==> config.mk <==
export PLATFORM = ihp-sg13g2
export DESIGN_NAME = ct_ifu_bht_wr_ctrl_flat
export DESIGN_NICKNAME = d
export VERILOG_FILES = /design/src/rtl/ct_ifu_bht_pkg.sv /design/src/rtl/ct_ifu_bht_wr_ctrl_if.sv /design/src/rtl/ct_ifu_bht_upd_fifo.sv /design/src/rtl/ct_ifu_bht_wr_ctrl.sv /design/src/flat_wrapper.sv
export SDC_FILE = /design/constraint.sdc
export NUM_CORES = 1
export LEC_CHECK = 0
export BUFFER_PORTS_ARGS = -buffer_cell sg13g2_buf_2
export CAP_MARGIN = 25
export CORE_AREA = 18 18 159 162
export CTS_BUF_LIST = sg13g2_buf_16
export DETAILED_ROUTE_END_ITERATION = 7
export DIE_AREA = 0 0 177 180
export GPL_TIMING_DRIVEN = 0
export PLACE_DENSITY = 0.84
export SYNTH_ARGS = -nofsm -noshare
export SYNTH_HDL_FRONTEND = slang
export SYNTH_SLANG_ARGS = --single-unit
==> constraint.sdc <==
create_clock -name forever_cpuclk -period 4.2 [get_ports forever_cpuclk]
set_clock_uncertainty 0.15 [all_clocks]
set_input_delay 0 -clock forever_cpuclk [delete_from_list [all_inputs] [get_ports forever_cpuclk]]
set_output_delay 0 -clock forever_cpuclk [all_outputs]
set_load 0.005 [all_outputs]
==> src/rtl/ct_ifu_bht_pkg.sv <==
// Shared definitions for the IFU BHT write-side controller: FSM encoding,
// counter saturation limits, array geometry and the queued update record.
package ct_ifu_bht_pkg;

    // BHT geometry: 1024 entries, 16 two-bit counters per entry.
    localparam int BHT_IDX_W  = 10;
    localparam int BHT_SLOTS  = 16;
    localparam int BHT_CNT_W  = 2;
    localparam int BHT_LINE_W = BHT_SLOTS * BHT_CNT_W;

    // Counter limits and the value written by the full-array invalidate.
    localparam logic [BHT_CNT_W-1:0] SAT_MAX     = 2'd3;
    localparam logic [BHT_CNT_W-1:0] SAT_MIN     = 2'd0;
    localparam logic [BHT_CNT_W-1:0] BHT_INV_VAL = 2'b01;

    typedef enum logic [1:0] {
        ST_IDLE = 2'd0,
        ST_INV  = 2'd1,
        ST_DONE = 2'd2
    } bht_wr_state_e;

    // One pending array write; the counter is already saturated.
    typedef struct packed {
        logic [BHT_IDX_W-1:0] idx;
        logic [3:0]           offset;
        logic                 sel;
        logic [BHT_CNT_W-1:0] cnt_new;
    } bht_upd_entry_t;

    // Two-bit saturating counter step toward the resolved direction.
    function automatic logic [BHT_CNT_W-1:0] sat_next(input logic [BHT_CNT_W-1:0] cnt,
                                                       input logic taken);
        if (taken) begin
            return (cnt == SAT_MAX) ? SAT_MAX : cnt + 2'd1;
        end
        return (cnt == SAT_MIN) ? SAT_MIN : cnt - 2'd1;
    endfunction

    // Bit write enable covering only the addressed counter slot.
    function automatic logic [BHT_LINE_W-1:0] slot_bwen(input logic [3:0] offset);
        logic [BHT_LINE_W-1:0] m;
        m = 32'h3 << {offset, 1'b0};
        return m;
    endfunction

endpackage

==> src/rtl/ct_ifu_bht_wr_ctrl_if.sv <==
// Bundle of the IU update, cp0/ifctrl control and BHT array write signals.
// Handshake: an update is offered when iu_bht_upd_vld is high for one cycle;
// there is no back-pressure, overflow is reported through bht_upd_drop, and
// bht_rd_busy stalls array writes (not updates) for as long as it is high.
interface ct_ifu_bht_wr_ctrl_if
    import ct_ifu_bht_pkg::*;
#(
    parameter int IDX_WIDTH = BHT_IDX_W
);
    logic                  cp0_ifu_bht_en;
    logic                  ifctrl_bht_inv;
    logic                  bht_rd_busy;
    logic                  iu_bht_upd_vld;
    logic [IDX_WIDTH-1:0]  iu_bht_upd_idx;
    logic [3:0]            iu_bht_upd_offset;
    logic                  iu_bht_upd_sel;
    logic [BHT_CNT_W-1:0]  iu_bht_upd_cnt;
    logic                  iu_bht_upd_taken;

    logic                  bht_wr_vld;
    logic [IDX_WIDTH-1:0]  bht_wr_idx;
    logic                  bht_wr_sel_taken;
    logic                  bht_wr_sel_ntake;
    logic [BHT_LINE_W-1:0] bht_wr_bwen;
    logic [BHT_LINE_W-1:0] bht_wr_data;
    logic                  bht_upd_drop;
    logic                  bht_ifctrl_inv_on;
    logic                  bht_ifctrl_inv_done;
    bht_wr_state_e         dbg_state;

    modport master (
        output cp0_ifu_bht_en, ifctrl_bht_inv, bht_rd_busy,
        output iu_bht_upd_vld, iu_bht_upd_idx, iu_bht_upd_offset,
        output iu_bht_upd_sel, iu_bht_upd_cnt, iu_bht_upd_taken,
        input  bht_wr_vld, bht_wr_idx, bht_wr_sel_taken, bht_wr_sel_ntake,
        input  bht_wr_bwen, bht_wr_data, bht_upd_drop,
        input  bht_ifctrl_inv_on, bht_ifctrl_inv_done, dbg_state
    );

    modport slave (
        input  cp0_ifu_bht_en, ifctrl_bht_inv, bht_rd_busy,
        input  iu_bht_upd_vld, iu_bht_upd_idx, iu_bht_upd_offset,
        input  iu_bht_upd_sel, iu_bht_upd_cnt, iu_bht_upd_taken,
        output bht_wr_vld, bht_wr_idx, bht_wr_sel_taken, bht_wr_sel_ntake,
        output bht_wr_bwen, bht_wr_data, bht_upd_drop,
        output bht_ifctrl_inv_on, bht_ifctrl_inv_done, dbg_state
    );
endinterface

==> src/rtl/ct_ifu_bht_upd_fifo.sv <==
// Small FIFO holding pending BHT updates. Push and pop may coincide when full;
// clear wins over push/pop in the same cycle.
module ct_ifu_bht_upd_fifo #(
    parameter int DEPTH = 4,
    parameter int DW    = 17
) (
    input  logic          clk_i,
    input  logic          rst_n_i,
    input  logic          clr_i,
    input  logic          push_i,
    input  logic          pop_i,
    input  logic [DW-1:0] wdata_i,
    output logic [DW-1:0] rdata_o,
    output logic          full_o,
    output logic          empty_o
);
    localparam int AW = (DEPTH > 1) ? $clog2(DEPTH) : 1;

    logic [DW-1:0] mem_q [DEPTH];
    logic [AW-1:0] wr_ptr_q;
    logic [AW-1:0] rd_ptr_q;
    logic [AW:0]   cnt_q;

    // Pointer and occupancy tracking; pointers wrap naturally (power-of-2 depth).
    always_ff @(posedge clk_i or negedge rst_n_i) begin
        if (!rst_n_i) begin
            wr_ptr_q <= '0;
            rd_ptr_q <= '0;
            cnt_q    <= '0;
        end else if (clr_i) begin
            wr_ptr_q <= '0;
            rd_ptr_q <= '0;
            cnt_q    <= '0;
        end else begin
            if (push_i) wr_ptr_q <= wr_ptr_q + 1'b1;
            if (pop_i)  rd_ptr_q <= rd_ptr_q + 1'b1;
            if (push_i && !pop_i)      cnt_q <= cnt_q + 1'b1;
            else if (pop_i && !push_i) cnt_q <= cnt_q - 1'b1;
        end
    end

    // Storage needs no reset; occupancy decides what is valid.
    always_ff @(posedge clk_i) begin
        if (push_i && !clr_i) mem_q[wr_ptr_q] <= wdata_i;
    end

    assign rdata_o = mem_q[rd_ptr_q];
    assign full_o  = (cnt_q == (AW+1)'(DEPTH));
    assign empty_o = (cnt_q == '0);
endmodule

==> src/rtl/ct_ifu_bht_wr_ctrl.sv <==
// BHT write controller: saturates resolved branch counters, queues them and
// writes the arrays when the read path is idle; also walks the whole array
// on an invalidate request.
module ct_ifu_bht_wr_ctrl
    import ct_ifu_bht_pkg::*;
#(
    parameter int                   IDX_WIDTH = BHT_IDX_W,
    parameter int                   QDEPTH    = 4,
    parameter logic [BHT_CNT_W-1:0] INV_VAL   = BHT_INV_VAL
) (
    input logic                 forever_cpuclk,
    input logic                 cpurst_b,
    ct_ifu_bht_wr_ctrl_if.slave bif
);
    bht_wr_state_e         state_q;
    logic [IDX_WIDTH-1:0]  walk_q;
    logic                  armed_q;
    logic                  wr_vld_q, wr_sel_t_q, wr_sel_n_q;
    logic [IDX_WIDTH-1:0]  wr_idx_q;
    logic [BHT_LINE_W-1:0] wr_bwen_q, wr_data_q;
    logic                  drop_q, inv_on_q, inv_done_q;

    bht_upd_entry_t in_ent, q_ent, wr_ent;
    logic idle, go_inv, can_wr, push_req, q_clr, q_push, q_pop, bypass, wr_go, drop_d;
    logic q_full, q_empty;

    // Update path: saturate, decide bypass/enqueue/drop, pick the write source.
    always_comb begin
        in_ent.idx     = BHT_IDX_W'(bif.iu_bht_upd_idx);
        in_ent.offset  = bif.iu_bht_upd_offset;
        in_ent.sel     = bif.iu_bht_upd_sel;
        in_ent.cnt_new = sat_next(bif.iu_bht_upd_cnt, bif.iu_bht_upd_taken);
        idle     = (state_q == ST_IDLE);
        go_inv   = idle && bif.ifctrl_bht_inv && armed_q;
        q_clr    = !bif.cp0_ifu_bht_en || go_inv;
        can_wr   = idle && bif.cp0_ifu_bht_en && !bif.bht_rd_busy && !go_inv;
        // A saturated counter needs no write, so it never occupies the queue.
        push_req = bif.iu_bht_upd_vld && bif.cp0_ifu_bht_en && idle && !go_inv
                   && (in_ent.cnt_new != bif.iu_bht_upd_cnt);
        q_pop    = can_wr && !q_empty;
        // Empty queue and a free array: write straight through for 1-cycle latency.
        bypass   = can_wr && q_empty && push_req;
        q_push   = push_req && !bypass && (!q_full || q_pop);
        drop_d   = push_req && q_full && !q_pop;
        wr_go    = q_pop || bypass;
        wr_ent   = q_pop ? q_ent : in_ent;
    end

    ct_ifu_bht_upd_fifo #(
        .DEPTH (QDEPTH),
        .DW    ($bits(bht_upd_entry_t))
    ) u_fifo (
        .clk_i   (forever_cpuclk),
        .rst_n_i (cpurst_b),
        .clr_i   (q_clr),
        .push_i  (q_push),
        .pop_i   (q_pop),
        .wdata_i (in_ent),
        .rdata_o (q_ent),
        .full_o  (q_full),
        .empty_o (q_empty)
    );

    // Invalidate FSM and all registered array-write / status outputs.
    always_ff @(posedge forever_cpuclk or negedge cpurst_b) begin
        if (!cpurst_b) begin
            state_q    <= ST_IDLE;
            walk_q     <= '0;
            armed_q    <= 1'b1;
            wr_vld_q   <= 1'b0;
            wr_idx_q   <= '0;
            wr_sel_t_q <= 1'b0;
            wr_sel_n_q <= 1'b0;
            wr_bwen_q  <= '0;
            wr_data_q  <= '0;
            drop_q     <= 1'b0;
            inv_on_q   <= 1'b0;
            inv_done_q <= 1'b0;
        end else begin
            wr_vld_q   <= 1'b0;
            inv_done_q <= 1'b0;
            drop_q     <= drop_d;
            case (state_q)
                ST_IDLE: begin
                    // A held-high request re-arms only after being seen low here.
                    armed_q <= !bif.ifctrl_bht_inv;
                    if (go_inv) begin
                        // Entry 0 is written on the way in, so the walk resumes at 1.
                        state_q    <= ST_INV;
                        inv_on_q   <= 1'b1;
                        walk_q     <= IDX_WIDTH'(1);
                        wr_vld_q   <= 1'b1;
                        wr_idx_q   <= '0;
                        wr_sel_t_q <= 1'b1;
                        wr_sel_n_q <= 1'b1;
                        wr_bwen_q  <= '1;
                        wr_data_q  <= {BHT_SLOTS{INV_VAL}};
                    end else if (wr_go) begin
                        wr_vld_q   <= 1'b1;
                        wr_idx_q   <= IDX_WIDTH'(wr_ent.idx);
                        wr_sel_t_q <= wr_ent.sel;
                        wr_sel_n_q <= !wr_ent.sel;
                        wr_bwen_q  <= slot_bwen(wr_ent.offset);
                        wr_data_q  <= {BHT_SLOTS{wr_ent.cnt_new}};
                    end
                end
                ST_INV: begin
                    // Read path is blocked by ifctrl while inv_on, so no rd_busy hold.
                    wr_vld_q   <= 1'b1;
                    wr_idx_q   <= walk_q;
                    wr_sel_t_q <= 1'b1;
                    wr_sel_n_q <= 1'b1;
                    wr_bwen_q  <= '1;
                    wr_data_q  <= {BHT_SLOTS{INV_VAL}};
                    if (walk_q == {IDX_WIDTH{1'b1}}) state_q <= ST_DONE;
                    else                             walk_q  <= walk_q + 1'b1;
                end
                ST_DONE: begin
                    inv_on_q   <= 1'b0;
                    inv_done_q <= 1'b1;
                    walk_q     <= '0;
                    state_q    <= ST_IDLE;
                end
                default: state_q <= ST_IDLE;
            endcase
        end
    end

    assign bif.bht_wr_vld          = wr_vld_q;
    assign bif.bht_wr_idx          = wr_idx_q;
    assign bif.bht_wr_sel_taken    = wr_sel_t_q;
    assign bif.bht_wr_sel_ntake    = wr_sel_n_q;
    assign bif.bht_wr_bwen         = wr_bwen_q;
    assign bif.bht_wr_data         = wr_data_q;
    assign bif.bht_upd_drop        = drop_q;
    assign bif.bht_ifctrl_inv_on   = inv_on_q;
    assign bif.bht_ifctrl_inv_done = inv_done_q;
    assign bif.dbg_state           = state_q;
endmodule

==> src/flat_wrapper.sv <==
// flat-port wrapper written by rule: the top's interface ports become plain ports
module ct_ifu_bht_wr_ctrl_flat import ct_ifu_bht_pkg::*;
#(
    parameter int                   IDX_WIDTH = BHT_IDX_W,
    parameter int                   QDEPTH    = 4,
    parameter logic [BHT_CNT_W-1:0] INV_VAL   = BHT_INV_VAL
)
  (forever_cpuclk, cpurst_b, bif_cp0_ifu_bht_en, bif_ifctrl_bht_inv, bif_bht_rd_busy, bif_iu_bht_upd_vld, bif_iu_bht_upd_idx, bif_iu_bht_upd_offset, bif_iu_bht_upd_sel, bif_iu_bht_upd_cnt, bif_iu_bht_upd_taken, bif_bht_wr_vld, bif_bht_wr_idx, bif_bht_wr_sel_taken, bif_bht_wr_sel_ntake, bif_bht_wr_bwen, bif_bht_wr_data, bif_bht_upd_drop, bif_bht_ifctrl_inv_on, bif_bht_ifctrl_inv_done, bif_dbg_state);
  ct_ifu_bht_wr_ctrl_if #(.IDX_WIDTH(IDX_WIDTH)) bif_i ();
  input logic forever_cpuclk;
  input logic cpurst_b;
  input wire logic [$bits(bif_i.cp0_ifu_bht_en)-1:0] bif_cp0_ifu_bht_en;
  input wire logic [$bits(bif_i.ifctrl_bht_inv)-1:0] bif_ifctrl_bht_inv;
  input wire logic [$bits(bif_i.bht_rd_busy)-1:0] bif_bht_rd_busy;
  input wire logic [$bits(bif_i.iu_bht_upd_vld)-1:0] bif_iu_bht_upd_vld;
  input wire logic [$bits(bif_i.iu_bht_upd_idx)-1:0] bif_iu_bht_upd_idx;
  input wire logic [$bits(bif_i.iu_bht_upd_offset)-1:0] bif_iu_bht_upd_offset;
  input wire logic [$bits(bif_i.iu_bht_upd_sel)-1:0] bif_iu_bht_upd_sel;
  input wire logic [$bits(bif_i.iu_bht_upd_cnt)-1:0] bif_iu_bht_upd_cnt;
  input wire logic [$bits(bif_i.iu_bht_upd_taken)-1:0] bif_iu_bht_upd_taken;
  output wire logic [$bits(bif_i.bht_wr_vld)-1:0] bif_bht_wr_vld;
  output wire logic [$bits(bif_i.bht_wr_idx)-1:0] bif_bht_wr_idx;
  output wire logic [$bits(bif_i.bht_wr_sel_taken)-1:0] bif_bht_wr_sel_taken;
  output wire logic [$bits(bif_i.bht_wr_sel_ntake)-1:0] bif_bht_wr_sel_ntake;
  output wire logic [$bits(bif_i.bht_wr_bwen)-1:0] bif_bht_wr_bwen;
  output wire logic [$bits(bif_i.bht_wr_data)-1:0] bif_bht_wr_data;
  output wire logic [$bits(bif_i.bht_upd_drop)-1:0] bif_bht_upd_drop;
  output wire logic [$bits(bif_i.bht_ifctrl_inv_on)-1:0] bif_bht_ifctrl_inv_on;
  output wire logic [$bits(bif_i.bht_ifctrl_inv_done)-1:0] bif_bht_ifctrl_inv_done;
  output wire logic [$bits(bif_i.dbg_state)-1:0] bif_dbg_state;
  assign bif_i.cp0_ifu_bht_en = bif_cp0_ifu_bht_en;
  assign bif_i.ifctrl_bht_inv = bif_ifctrl_bht_inv;
  assign bif_i.bht_rd_busy = bif_bht_rd_busy;
  assign bif_i.iu_bht_upd_vld = bif_iu_bht_upd_vld;
  assign bif_i.iu_bht_upd_idx = bif_iu_bht_upd_idx;
  assign bif_i.iu_bht_upd_offset = bif_iu_bht_upd_offset;
  assign bif_i.iu_bht_upd_sel = bif_iu_bht_upd_sel;
  assign bif_i.iu_bht_upd_cnt = bif_iu_bht_upd_cnt;
  assign bif_i.iu_bht_upd_taken = bif_iu_bht_upd_taken;
  assign bif_bht_wr_vld = bif_i.bht_wr_vld;
  assign bif_bht_wr_idx = bif_i.bht_wr_idx;
  assign bif_bht_wr_sel_taken = bif_i.bht_wr_sel_taken;
  assign bif_bht_wr_sel_ntake = bif_i.bht_wr_sel_ntake;
  assign bif_bht_wr_bwen = bif_i.bht_wr_bwen;
  assign bif_bht_wr_data = bif_i.bht_wr_data;
  assign bif_bht_upd_drop = bif_i.bht_upd_drop;
  assign bif_bht_ifctrl_inv_on = bif_i.bht_ifctrl_inv_on;
  assign bif_bht_ifctrl_inv_done = bif_i.bht_ifctrl_inv_done;
  assign bif_dbg_state = bif_i.dbg_state;
  ct_ifu_bht_wr_ctrl #(.IDX_WIDTH(IDX_WIDTH), .QDEPTH(QDEPTH), .INV_VAL(INV_VAL)) u_core (.forever_cpuclk(forever_cpuclk), .cpurst_b(cpurst_b), .bif(bif_i));
endmodule
==> run_results.csv, run 1 <==
group,metric,value,unit
routing,drc,0,
clock_network,clock_latency,0.29,ns
floorplanning,taps,0,
placed_design,dp_hpwl,18900,um
synthesis,synth_cell_types,32,
power_and_ir_drop,p_int,0.00354,W
power_and_ir_drop,power_density,272,nW/um^2
floorplanning,die-area,31900,um^2
setup_path,worstSetupPathType,"reg -> reg",
synthesis,synth_sequential_area_ratio,0.513,
global_routing,grt_max_degree,17,
clock_network,cts_tree,"done",
routing,drt-vias-per-instance,6.85,
routing,finalWirelength,30400,um
timing,fin_setup_tns,0,ns
synthesis,synth_top_area_cell,"dfrbpq_1",
global_routing,grt_pass1_vias,6117,
power_and_ir_drop,clockPowerShare,0.518,
setup_path,cp-start-kind,"flip-flop",
routing,drt_iter0_markers,533,
power_and_ir_drop,swShare,0.186,
floorplanning,row_count,37,
setup_path,cp_max_fo,8,
setup_path,arrival,2.28,ns
timing,rsz0062_at_grt,"false",
placed_design,gp_congestion,0.485,
power_and_ir_drop,seq_power_share,0.404,
clock_network,cts_made_buffers,49,
finish,drive_above_1_share,0.196,
finish,final_cells,903,
synthesis,avgSynthCellArea,19.0,um^2
clock_network,clk_pin_slew_worst_paths,0.02,ns
synthesis,ys.flop_type,"dfrbpq_1",
finish,nets,923,
timing,clock.fmax,441,MHz
floorplanning,core_region_area,19700,um^2
clock_network,cts-root-buf,"buf_16",
power_and_ir_drop,p_sw,0.000808,W
clock_network,htree_num_levels,5,
synthesis,yosys_warnings,1,
synthesis,synth_top_area_share,0.513,
routing,dr.pass1.iters,4,
finish,synthToLayoutAreaGrowth,37.2,%
floorplanning,die_y,180,um
timing,tightest_slew,0.428,ns
timing,finalMaxSlewViolations,0,
timing,period_share,0.540,
synthesis,syn_inst,615,
global_routing,grt.overflow.total,0,
placed_design,numPortBuffers,101,
hold_path,hold_path.class,"in -> reg",
run,timing.max_cap.violations,0,
floorplanning,io_pins,106,
timing,drv_fanout,1,
clock_network,cts_sinks,122,
power_and_ir_drop,p_leak,405,nW
global_routing,grt_use_total,0.127,
floorplanning,fp.dieW,177,um
status,violations,"fanout limit",
finish,insertedDiodeCount,0,
timing,maxSlewHeadroom,0.829,
clock_network,cts-resized-gates,0,
timing,hold_viol_final,0,
synthesis,syn_area,11700,um^2
setup_path,worst_setup_path_end_kind,"flip-flop",
routing,wl_per_cell,33.7,um
floorplanning,initial_core_util,0.593,
routing,vias,6189,
routing,ant_nets,0,
setup_path,cp.required,4.21,ns
synthesis,ys_ff_latch,122,
clock_network,clockBufferDepth,3,
power_and_ir_drop,p_comb_frac,0.078,
synthesis,synth_area_leaders,"dfrbpq_1 (51%), mux2_1 (12%), mux4_1 (5.6%)",
timing,setup_viol,0,
power_and_ir_drop,ir_worst_vdd,3.77,mV
global_routing,grt_pass1_wl,46300,um
timing,min_period,2.27,ns
global_routing,antenna_found_initial,0,
status,status,"finished with violations",
placed_design,dp.cells,825,
==> critical path, stage by stage, from the launching register on <==
cell	delay, ns
dfrbpq_1	0.18
buf_4	0.10
nor2_1	0.25
nand4_1	0.21
buf_2	0.14
buf_1	0.16
nor4_1	0.21
o21ai_1	0.10
buf_4	0.13
buf_8	0.09
buf_1	0.21
mux2_1	0.20
==> power by group through the flow <==
| stage | clock network, W | registers, W | logic (W) |
|---|---|---|---|
| 6_report | 0.00226 | 0.00176 | 0.000338 |
| 5_1_grt | 0.00231 | 0.00177 | 0.000367 |
| 4_1_cts | 0.00225 | 0.00176 | 0.000322 |
| 3_5_place_dp | 0 | 0.00176 | 0.000299 |
| 3_3_place_gp | 0 | 0.00176 | 0.000276 |
| 2_1_floorplan | 0 | 0.00175 | 0.000190 |
==> layout by cell type (no fill, tap or decap), types with 4 or more instances in the layout <==
cell           Yosys  layout
nor2_1            23      23
buf_2             10     111
inv_1             32      38
or2_1              6       6
nor3_1             6       6
a21oi_1           25      25
a221oi_1          11      11
a21o_1            15      15
mux2_1            75      75
nor4_1             6       6
nand2b_1          12      12
nand3_1           11      11
tiehi              1      68
and2_1            23      23
mux4_1            17      17
nand4_1            8       8
nor2b_1            5       5
dlygate4sd3_1      0      23
nand2_1           23      23
o21ai_1           55      55
dfrbpq_1         122     122
buf_8              4       4
buf_16             0      49
buf_1             74     116
a22oi_1           25      25
buf_4             10      10
==> sequential cells by signal, summed over array words and instances (netlist names) <==
register                        cells
u_core.armed_q                      1
u_core.bif.bht_ifctrl_inv_done      1
u_core.bif.bht_ifctrl_inv_on        1
u_core.bif.bht_upd_drop             1
u_core.bif.bht_wr_bwen             16
u_core.bif.bht_wr_data              2
u_core.bif.bht_wr_idx              10
u_core.bif.bht_wr_sel_ntake         1
u_core.bif.bht_wr_sel_taken         1
u_core.bif.bht_wr_vld               1
u_core.bif.dbg_state                2
u_core.u_fifo.cnt_q                 3
u_core.u_fifo.mem_q                68
u_core.u_fifo.rd_ptr_q              2
u_core.u_fifo.wr_ptr_q              2
u_core.walk_q                      10
==> logic make-up after synthesis <==
group	count (synthesis)	synth area share
AOI/OAI and AO/OA	131	0.116
other	1	0.000622
and+or+nand+nor	136	0.106
DFF	122	0.513
buffers and inverters	130	0.0893
xor gates and xnor gates	3	0.00373
muxes	92	0.172
==> through the flow <==
| step | hold slack (ns) | setup slack [ns] | area (um^2) | utilization | total power (W) |
|---|---|---|---|---|---|
| after floorplan | -0.0530 | 2.76 | 12100 | - | 0.00194 |
| after global placement | 0.0588 | 2.49 | 13100 | 0.664 | 0.00203 |
| after detailed placement | 0.0668 | 2.05 | 13400 | 0.680 | 0.00206 |
| after CTS | 0.00806 | 1.98 | 16000 | 0.813 | 0.00433 |
| after global routing | 0.0359 | 1.80 | 16000 | 0.813 | 0.00444 |
| final | 0.0515 | 1.93 | 16000 | 0.813 | 0.00435 |
==> layer usage <==
layer,GRT usage,routed length [um],vias up
Metal1,-,-,2754
Metal2,0.324,14900,2900
Metal3,0.184,12400,505
Metal4,0.0173,3040,30
Metal5,0,124,-
==> cell usage after synthesis, types with 3 or more instances <==
cell type and number:
nor2b_1 5, buf_1 74, nand4_1 8, nand2b_1 12, and3_1 3, inv_1 32
dfrbpq_1 122, a221oi_1 11, or3_1 3, xnor2_1 3, nor2_1 23, buf_4 10
o21ai_1 55, or2_1 6, buf_8 4, nand2_1 23, nor4_1 6, nand3_1 11
mux4_1 17, mux2_1 75, a21oi_1 25, and2_1 23, a22oi_1 25, buf_2 10
nor3_1 6, a21o_1 15
==> what timing repair did <==
action,4_1_cts,5_1_grt
hold buffers,23,0
hold endpoints to repair,85,0
setup buffers,0,0
setup endpoints to repair,0,0
==> worst paths after layout <==
kind / from / to / slack, ns / cells after the start
min in group asynchronous: cpurst_b / u_core.u_fifo.rd_ptr_q[1]$_DFFE_PN0P_ / 0.30 / 3
worst max-delay path: u_core.bif.dbg_state[0]$_DFFE_PN0P_ / u_core.u_fifo.mem_q[0][8]$_DFFE_PP_ / 1.93 / 11
worst min-delay path: bif_bht_rd_busy / u_core.u_fifo.cnt_q[1]$_DFFE_PN0P_ / 0.05 / 5
worst min register to register: u_core.bif.bht_ifctrl_inv_on$_DFFE_PN0P_ / u_core.bif.bht_ifctrl_inv_on$_DFFE_PN0P_ / 0.13 / 2
worst max register to register: u_core.bif.dbg_state[0]$_DFFE_PN0P_ / u_core.u_fifo.mem_q[0][8]$_DFFE_PP_ / 1.93 / 11
max in group asynchronous: cpurst_b / u_core.bif.bht_wr_bwen[13]$_DFFE_PN0P_ / 3.21 / 4
==> layout make-up <==
class	count	area (um^2)
Buffer	98	867
Clock buffer	49	2220
Clock inverter	6	32.7
Fill cell	596	3670
Inverter	32	174
Multi-Input combinational cell	362	4640
Sequential cell	122	5980
Tie cell	68	494
Timing Repair Buffer	166	1600
(Power assumes the default switching activity.)
==> run 2: changes to the inputs <==
--- a/config.mk
+++ b/config.mk
@@ -7,12 +7,12 @@
 export LEC_CHECK = 0
 export BUFFER_PORTS_ARGS = -buffer_cell sg13g2_buf_2
 export CAP_MARGIN = 25
-export CORE_AREA = 18 18 159 162
+export CORE_AREA = 18 18 169 172
 export CTS_BUF_LIST = sg13g2_buf_16
 export DETAILED_ROUTE_END_ITERATION = 7
-export DIE_AREA = 0 0 177 180
+export DIE_AREA = 0 0 187 190
 export GPL_TIMING_DRIVEN = 0
-export PLACE_DENSITY = 0.84
+export PLACE_DENSITY = 0.78
 export SYNTH_ARGS = -nofsm -noshare
 export SYNTH_HDL_FRONTEND = slang
 export SYNTH_SLANG_ARGS = --single-unit
==> constraint.sdc (replaced) <==
create_clock -name forever_cpuclk -period 1.8 [get_ports forever_cpuclk]
set_clock_uncertainty 0.15 [all_clocks]
set_input_delay 0 -clock forever_cpuclk [delete_from_list [all_inputs] [get_ports forever_cpuclk]]
set_output_delay 0 -clock forever_cpuclk [all_outputs]
set_load 0.005 [all_outputs]
==> run_results.csv, run 2 (synthesis results as in run 1) <==
group,metric,value,unit
power_and_ir_drop,p_comb_frac,0.079,
placed_design,placed_area,13400,um^2
run,timing.max_cap.violations,0,
setup_path,cp.required,1.80,ns
clock_network,cts_made_buffers,49,
power_and_ir_drop,p_int,0.00828,W
routing,finalWirelength,32100,um
finish,design_area,16700,um^2
hold_path,hold_path.class,"in -> reg",
power_and_ir_drop,power_density,610,nW/um^2
setup_path,rrSetupSlack,-0.04,ns
timing,maxSlewHeadroom,0.820,
timing,setup_viol,16,
power_and_ir_drop,seq_power_share,0.402,
global_routing,grt.overflow.total,0,
timing,period_share,1.02,
timing,drv_fanout,1,
floorplanning,row_count,40,
global_routing,grt_max_degree,17,
timing,rsz0062_at_grt,"true",
timing,tightest_slew,0.451,ns
routing,wl_per_cell,34.5,um
placed_design,dp_hpwl,19400,um
finish,final_cell_mix,"buf_2 (122), dfrbpq_1 (120), buf_1 (119)",
clock_network,clock_latency,0.28,ns
routing,drt-vias-per-instance,6.72,
power_and_ir_drop,p_sw,0.00193,W
clock_network,cts-root-buf,"buf_16",
global_routing,grt_pass1_vias,5835,
status,status,"finished with violations",
placed_design,dp_slack,-0.344,ns
timing,finalMaxSlewViolations,0,
finish,nFillCells,845,
routing,ant_nets,0,
power_and_ir_drop,p_leak,554,nW
global_routing,grt_pass1_wl,43800,um
hold_path,whs_path_depth,5,
floorplanning,taps,0,
finish,nets,951,
timing,whs,0.0866,ns
finish,drive_above_1_share,0.229,
global_routing,grt_use_total,0.108,
clock_network,clockBufferDepth,3,
routing,drc,0,
clock_network,cts_tree,"done",
finish,largest_register_ffs,68,
status,violations,"fanout limit, setup timing",
clock_network,cts_sinks,122,
setup_path,worst_setup_path_end_kind,"flip-flop",
routing,dr.pass1.iters,4,
timing,fin_ws,-0.0437,ns
timing,clock.fmax,542,MHz
timing,min_period,1.84,ns
floorplanning,die_y,190,um
floorplanning,initial_core_util,0.512,
clock_network,htree_num_levels,5,
clock_network,clk_pin_slew_worst_paths,0.02,ns
setup_path,worst-r2r-cell-count,10,
finish,insertedDiodeCount,0,
finish,layout_commonest_cell,"buf_2",
routing,drt_iter0_markers,621,
setup_path,cp-start-kind,"flip-flop",
floorplanning,fp.dieW,187,um
setup_path,worstSetupPathType,"reg -> reg",
finish,top_register,"u_core.u_fifo.mem_q",
placed_design,numPortBuffers,101,
power_and_ir_drop,ir_worst_vdd,9.43,mV
setup_path,arrival,1.85,ns
routing,vias,6253,
floorplanning,io_pins,106,
finish,synthToLayoutAreaGrowth,43.5,%
floorplanning,core_region_area,22800,um^2
power_and_ir_drop,clockPowerShare,0.520,
power_and_ir_drop,swShare,0.189,
timing,hold_viol_final,0,
global_routing,antenna_found_initial,0,
setup_path,cp_max_fo,8,
floorplanning,die-area,35500,um^2
placed_design,gp_congestion,0.473,
[run 2: cell types whose count changed in the layout (fill, tap and decap cells not counted), moves of 2 or more]
cell      delta
buf_2       +11
buf_8        +4
buf_16      +10
nor3_1       -2
nor4_2       +4
dfrbpq_1     -2
buf_1        +3
nor4_1       -4
dfrbpq_2     +2
nor3_2       +2
[run 2: area by class of cell]
cell class,count,area (um^2),share of cell area
Sequential cell,122,5980,0.357
Multi-Input combinational cell,362,4700,0.281
Clock buffer,49,2220,0.133
Timing Repair Buffer,195,2130,0.127
Buffer,97,1000,0.0599
Tie cell,68,494,0.0295
Inverter,32,174,0.0104
Clock inverter,6,32.7,0.00195
[run 2: worst paths after layout]
check | end | start
setup / recovery | u_core.u_fifo.mem_q[1][10]$_DFFE_PP_ | u_core.armed_q$_DFFE_PN1P_
hold / removal | u_core.u_fifo.cnt_q[1]$_DFFE_PN0P_ | bif_bht_rd_busy
setup reg to reg | u_core.u_fifo.mem_q[1][10]$_DFFE_PP_ | u_core.armed_q$_DFFE_PN1P_
hold reg to reg | u_core.bif.bht_wr_sel_ntake$_DFFE_PN0P_ | u_core.bif.bht_wr_sel_ntake$_DFFE_PN0P_
max in group asynchronous | u_core.bif.bht_wr_bwen[21]$_DFFE_PN0P_ | cpurst_b
min in group asynchronous | u_core.bif.bht_wr_bwen[5]$_DFFE_PN0P_ | cpurst_b
[run 2: timing repair]
action,CTS,global route
pin swaps,6,5
gates cloned,0,0
setup buffers,7,21
endpoints found under the hold margin,79,0
hold buffers,22,0
resized for setup,25,43
endpoints found under the setup margin,85,62
[run 2: per-layer routing]
metal,wire length (um),vias to the layer above,track usage
Metal5,124,-,0
Metal4,3050,13,0.00960
Metal3,12600,438,0.154
Metal2,16400,2997,0.283
Metal1,-,2805,-
[run 2: per-stage QoR]
step	power [W]	utilization	cells	TNS, ns
6_report	0.0102	0.734	931	-0.247
5_1_grt	0.0104	0.734	931	-2.30
4_1_cts	0.0101	0.709	911	0
3_5_place_dp	0.00481	0.587	827	-13.69
3_3_place_gp	0.00475	0.573	783	0
2_1_floorplan	0.00452	-	682	0
[run 2: power by group through the flow]
stage               clock (W)  combinational, W  sequential [W]
global route          0.00543          0.000875         0.00413
finish                0.00531          0.000804         0.00410
CTS                   0.00524          0.000752         0.00409
global placement            0          0.000649         0.00410
floorplan                   0          0.000444         0.00408
detailed placement          0          0.000697         0.00411
[run 2: critical path, stage by stage (launching register included)]
cell      delay (ns)
dfrbpq_1        0.22
nand2b_1        0.16
nand2_1         0.09
buf_1           0.13
buf_2           0.17
nor4_2          0.21
o21ai_1         0.16
buf_8           0.12
buf_16          0.07
buf_16          0.08
mux2_1          0.15
==> run 3: changes to the inputs <==
--- a/config.mk
+++ b/config.mk
@@ -11,7 +11,7 @@
 export CTS_BUF_LIST = sg13g2_buf_16
 export DETAILED_ROUTE_END_ITERATION = 7
 export DIE_AREA = 0 0 187 190
-export GPL_TIMING_DRIVEN = 0
+export GPL_ROUTABILITY_DRIVEN = 0
 export PLACE_DENSITY = 0.78
 export SYNTH_ARGS = -nofsm -noshare
 export SYNTH_HDL_FRONTEND = slang
==> run_results.csv, run 3 (synthesis results as in run 1) <==
group,metric,value,unit
status,status,"finished with violations",
status,violations,"fanout limit",
placed_design,dp.cells,748,
timing,finalMaxSlewViolations,0,
routing,vias,5302,
setup_path,crit_buf_inv,1,
timing,period_share,0.942,
power_and_ir_drop,power_density,654,nW/um^2
routing,finalWirelength,25100,um
finish,nFillCells,946,
floorplanning,row_count,40,
placed_design,numPortBuffers,105,
finish,nets,849,
setup_path,crit_chain,"or3_1 -> nor3_2 -> xnor2_1 -> o21ai_1 -> buf_8 -> mux2_1",
setup_path,cp-start-kind,"flip-flop",
global_routing,grt_pass1_wl,38400,um
finish,multi_input_area,4640,um^2
floorplanning,core_region_area,22800,um^2
routing,drt-vias-per-instance,6.40,
clock_network,cts_made_buffers,49,
setup_path,cpPeakStageDelay,0.34,ns
finish,drive_above_1_share,0.206,
setup_path,cpLargestDelayFamily,"compound AO/OA/AOI/OAI gates",
power_and_ir_drop,ir_worst_vdd,10.2,mV
global_routing,grt.overflow.total,0,
floorplanning,die-area,35500,um^2
timing,hold_viol_final,0,
clock_network,htree_num_levels,5,
global_routing,grt_max_degree,17,
setup_path,cp.required,1.81,ns
global_routing,grt_use_total,0.0944,
floorplanning,taps,0,
finish,largest_register_ffs,68,
placed_design,placed_area,12700,um^2
routing,ant_nets,0,
finish,final_cell_mix,"dfrbpq_1 (122), buf_2 (112), mux2_1 (75)",
setup_path,worstSetupPathType,"reg -> reg",
setup_path,arrival,1.70,ns
floorplanning,die_y,190,um
finish,synthToLayoutAreaGrowth,32.2,%
power_and_ir_drop,p_comb_frac,0.073,
clock_network,cts_tree,"done",
timing,fin_setup_tns,0,ns
routing,dr.pass1.iters,4,
floorplanning,fp.dieW,187,um
timing,rsz0062_at_grt,"true",
placed_design,dp_slack,0.0697,ns
finish,final_cells,829,
timing,whs,0.0753,ns
power_and_ir_drop,p_sw,0.00183,W
finish,insertedDiodeCount,0,
placed_design,dp_hpwl,16900,um
power_and_ir_drop,p_int,0.00825,W
routing,drt_iter0_markers,453,
clock_network,cts-root-buf,"buf_16",
timing,fin_ws,0.104,ns
routing,drc,0,
setup_path,cp_max_fo,8,
finish,final-seq-area,5980,um^2
finish,top_register,"u_core.u_fifo.mem_q",
setup_path,slowest_stage,"o21ai_1",
clock_network,clockBufferDepth,3,
power_and_ir_drop,seq_power_share,0.408,
hold_path,hold_path.class,"in -> reg",
timing,tightest_slew,0.330,ns
finish,design_area,15400,um^2
global_routing,grt_pass1_vias,5386,
clock_network,clock_latency,0.28,ns
floorplanning,io_pins,106,
finish,layout_commonest_cell,"dfrbpq_1",
power_and_ir_drop,clockPowerShare,0.519,
clock_network,clk_pin_slew_worst_paths,0.02,ns
setup_path,worst_setup_path_end_kind,"flip-flop",
clock_network,cts_sinks,122,
timing,drv_fanout,1,
power_and_ir_drop,swShare,0.181,
floorplanning,initial_core_util,0.512,
power_and_ir_drop,p_leak,612,nW
run,timing.max_cap.violations,0,
timing,clock.fmax,589,MHz
routing,wl_per_cell,30.3,um
timing,min_period,1.70,ns
global_routing,antenna_found_initial,0,
timing,setup_viol,0,
timing,maxSlewHeadroom,0.868,
[run 3: changes by cell type in the layout (fill, tap and decap cells not counted), sizes merged]
cell         delta
dlygate4sd3     +2
buf           -104
[run 3: final timing paths]
| check | from | to | slack, ns | cells past startpoint |
|---|---|---|---|---|
| min in group asynchronous | cpurst_b | u_core.walk_q[2]$_DFFE_PN0P_ | 0.18 | 2 |
| max | u_core.bif.dbg_state[1]$_DFFE_PN0P_ | u_core.u_fifo.mem_q[0][9]$_DFFE_PP_ | 0.10 | 6 |
| max reg2reg | u_core.bif.dbg_state[1]$_DFFE_PN0P_ | u_core.u_fifo.mem_q[0][9]$_DFFE_PP_ | 0.10 | 6 |
| max in group asynchronous | cpurst_b | u_core.u_fifo.rd_ptr_q[0]$_DFFE_PN0P_ | 0.84 | 4 |
| min | bif_iu_bht_upd_vld | u_core.u_fifo.cnt_q[0]$_DFFE_PN0P_ | 0.08 | 5 |
| min reg2reg | u_core.bif.bht_ifctrl_inv_on$_DFFE_PN0P_ | u_core.bif.bht_ifctrl_inv_on$_DFFE_PN0P_ | 0.14 | 2 |
[run 3: worst register-to-register path, stage delays in order (launching register included)]
cell	delay, ns
dfrbpq_1	0.22
or3_1	0.20
nor3_2	0.10
xnor2_1	0.21
o21ai_1	0.34
buf_8	0.18
mux2_1	0.17
[run 3: layer usage]
layer,share of wire,GRT usage,vias up,routed length [um]
Metal1,-,-,2608,-
Metal2,0.52,0.243,2498,13000
Metal3,0.44,0.144,194,11100
Metal4,0.041,0.000492,2,1040
Metal5,0.00036,0,-,9
[run 3: through the flow]
step / util / total power [W]
floorplan: - / 0.00452
global placement: 0.559 / 0.00474
detailed placement: 0.559 / 0.00479
CTS: 0.676 / 0.0101
global route: 0.677 / 0.0104
finish: 0.677 / 0.0101
[run 3: what timing repair did]
action,CTS,global route
setup endpoints to repair,3,32
gates resized for setup,0,4
hold buffers,24,0
setup buffers,1,1
endpoints found under the hold margin,85,0
pin swaps,1,1
[run 3: area by class of cell]
| class | count | area share |
|---|---|---|
| clock inverter | 6 | 0.00212 |
| clock buffer | 49 | 0.144 |
| inverter | 32 | 0.0113 |
| tie | 68 | 0.0320 |
| multi-input combinational | 362 | 0.301 |
| sequential | 122 | 0.388 |
| timing repair buffer | 190 | 0.122 |
[run 3: power groups by stage]
stage	clock network, W	logic (W)	registers (W)
2_1_floorplan	0	0.000444	0.00408
3_3_place_gp	0	0.000627	0.00412
3_5_place_dp	0	0.000665	0.00413
4_1_cts	0.00525	0.000720	0.00411
5_1_grt	0.00540	0.000806	0.00414
6_report	0.00523	0.000735	0.00411
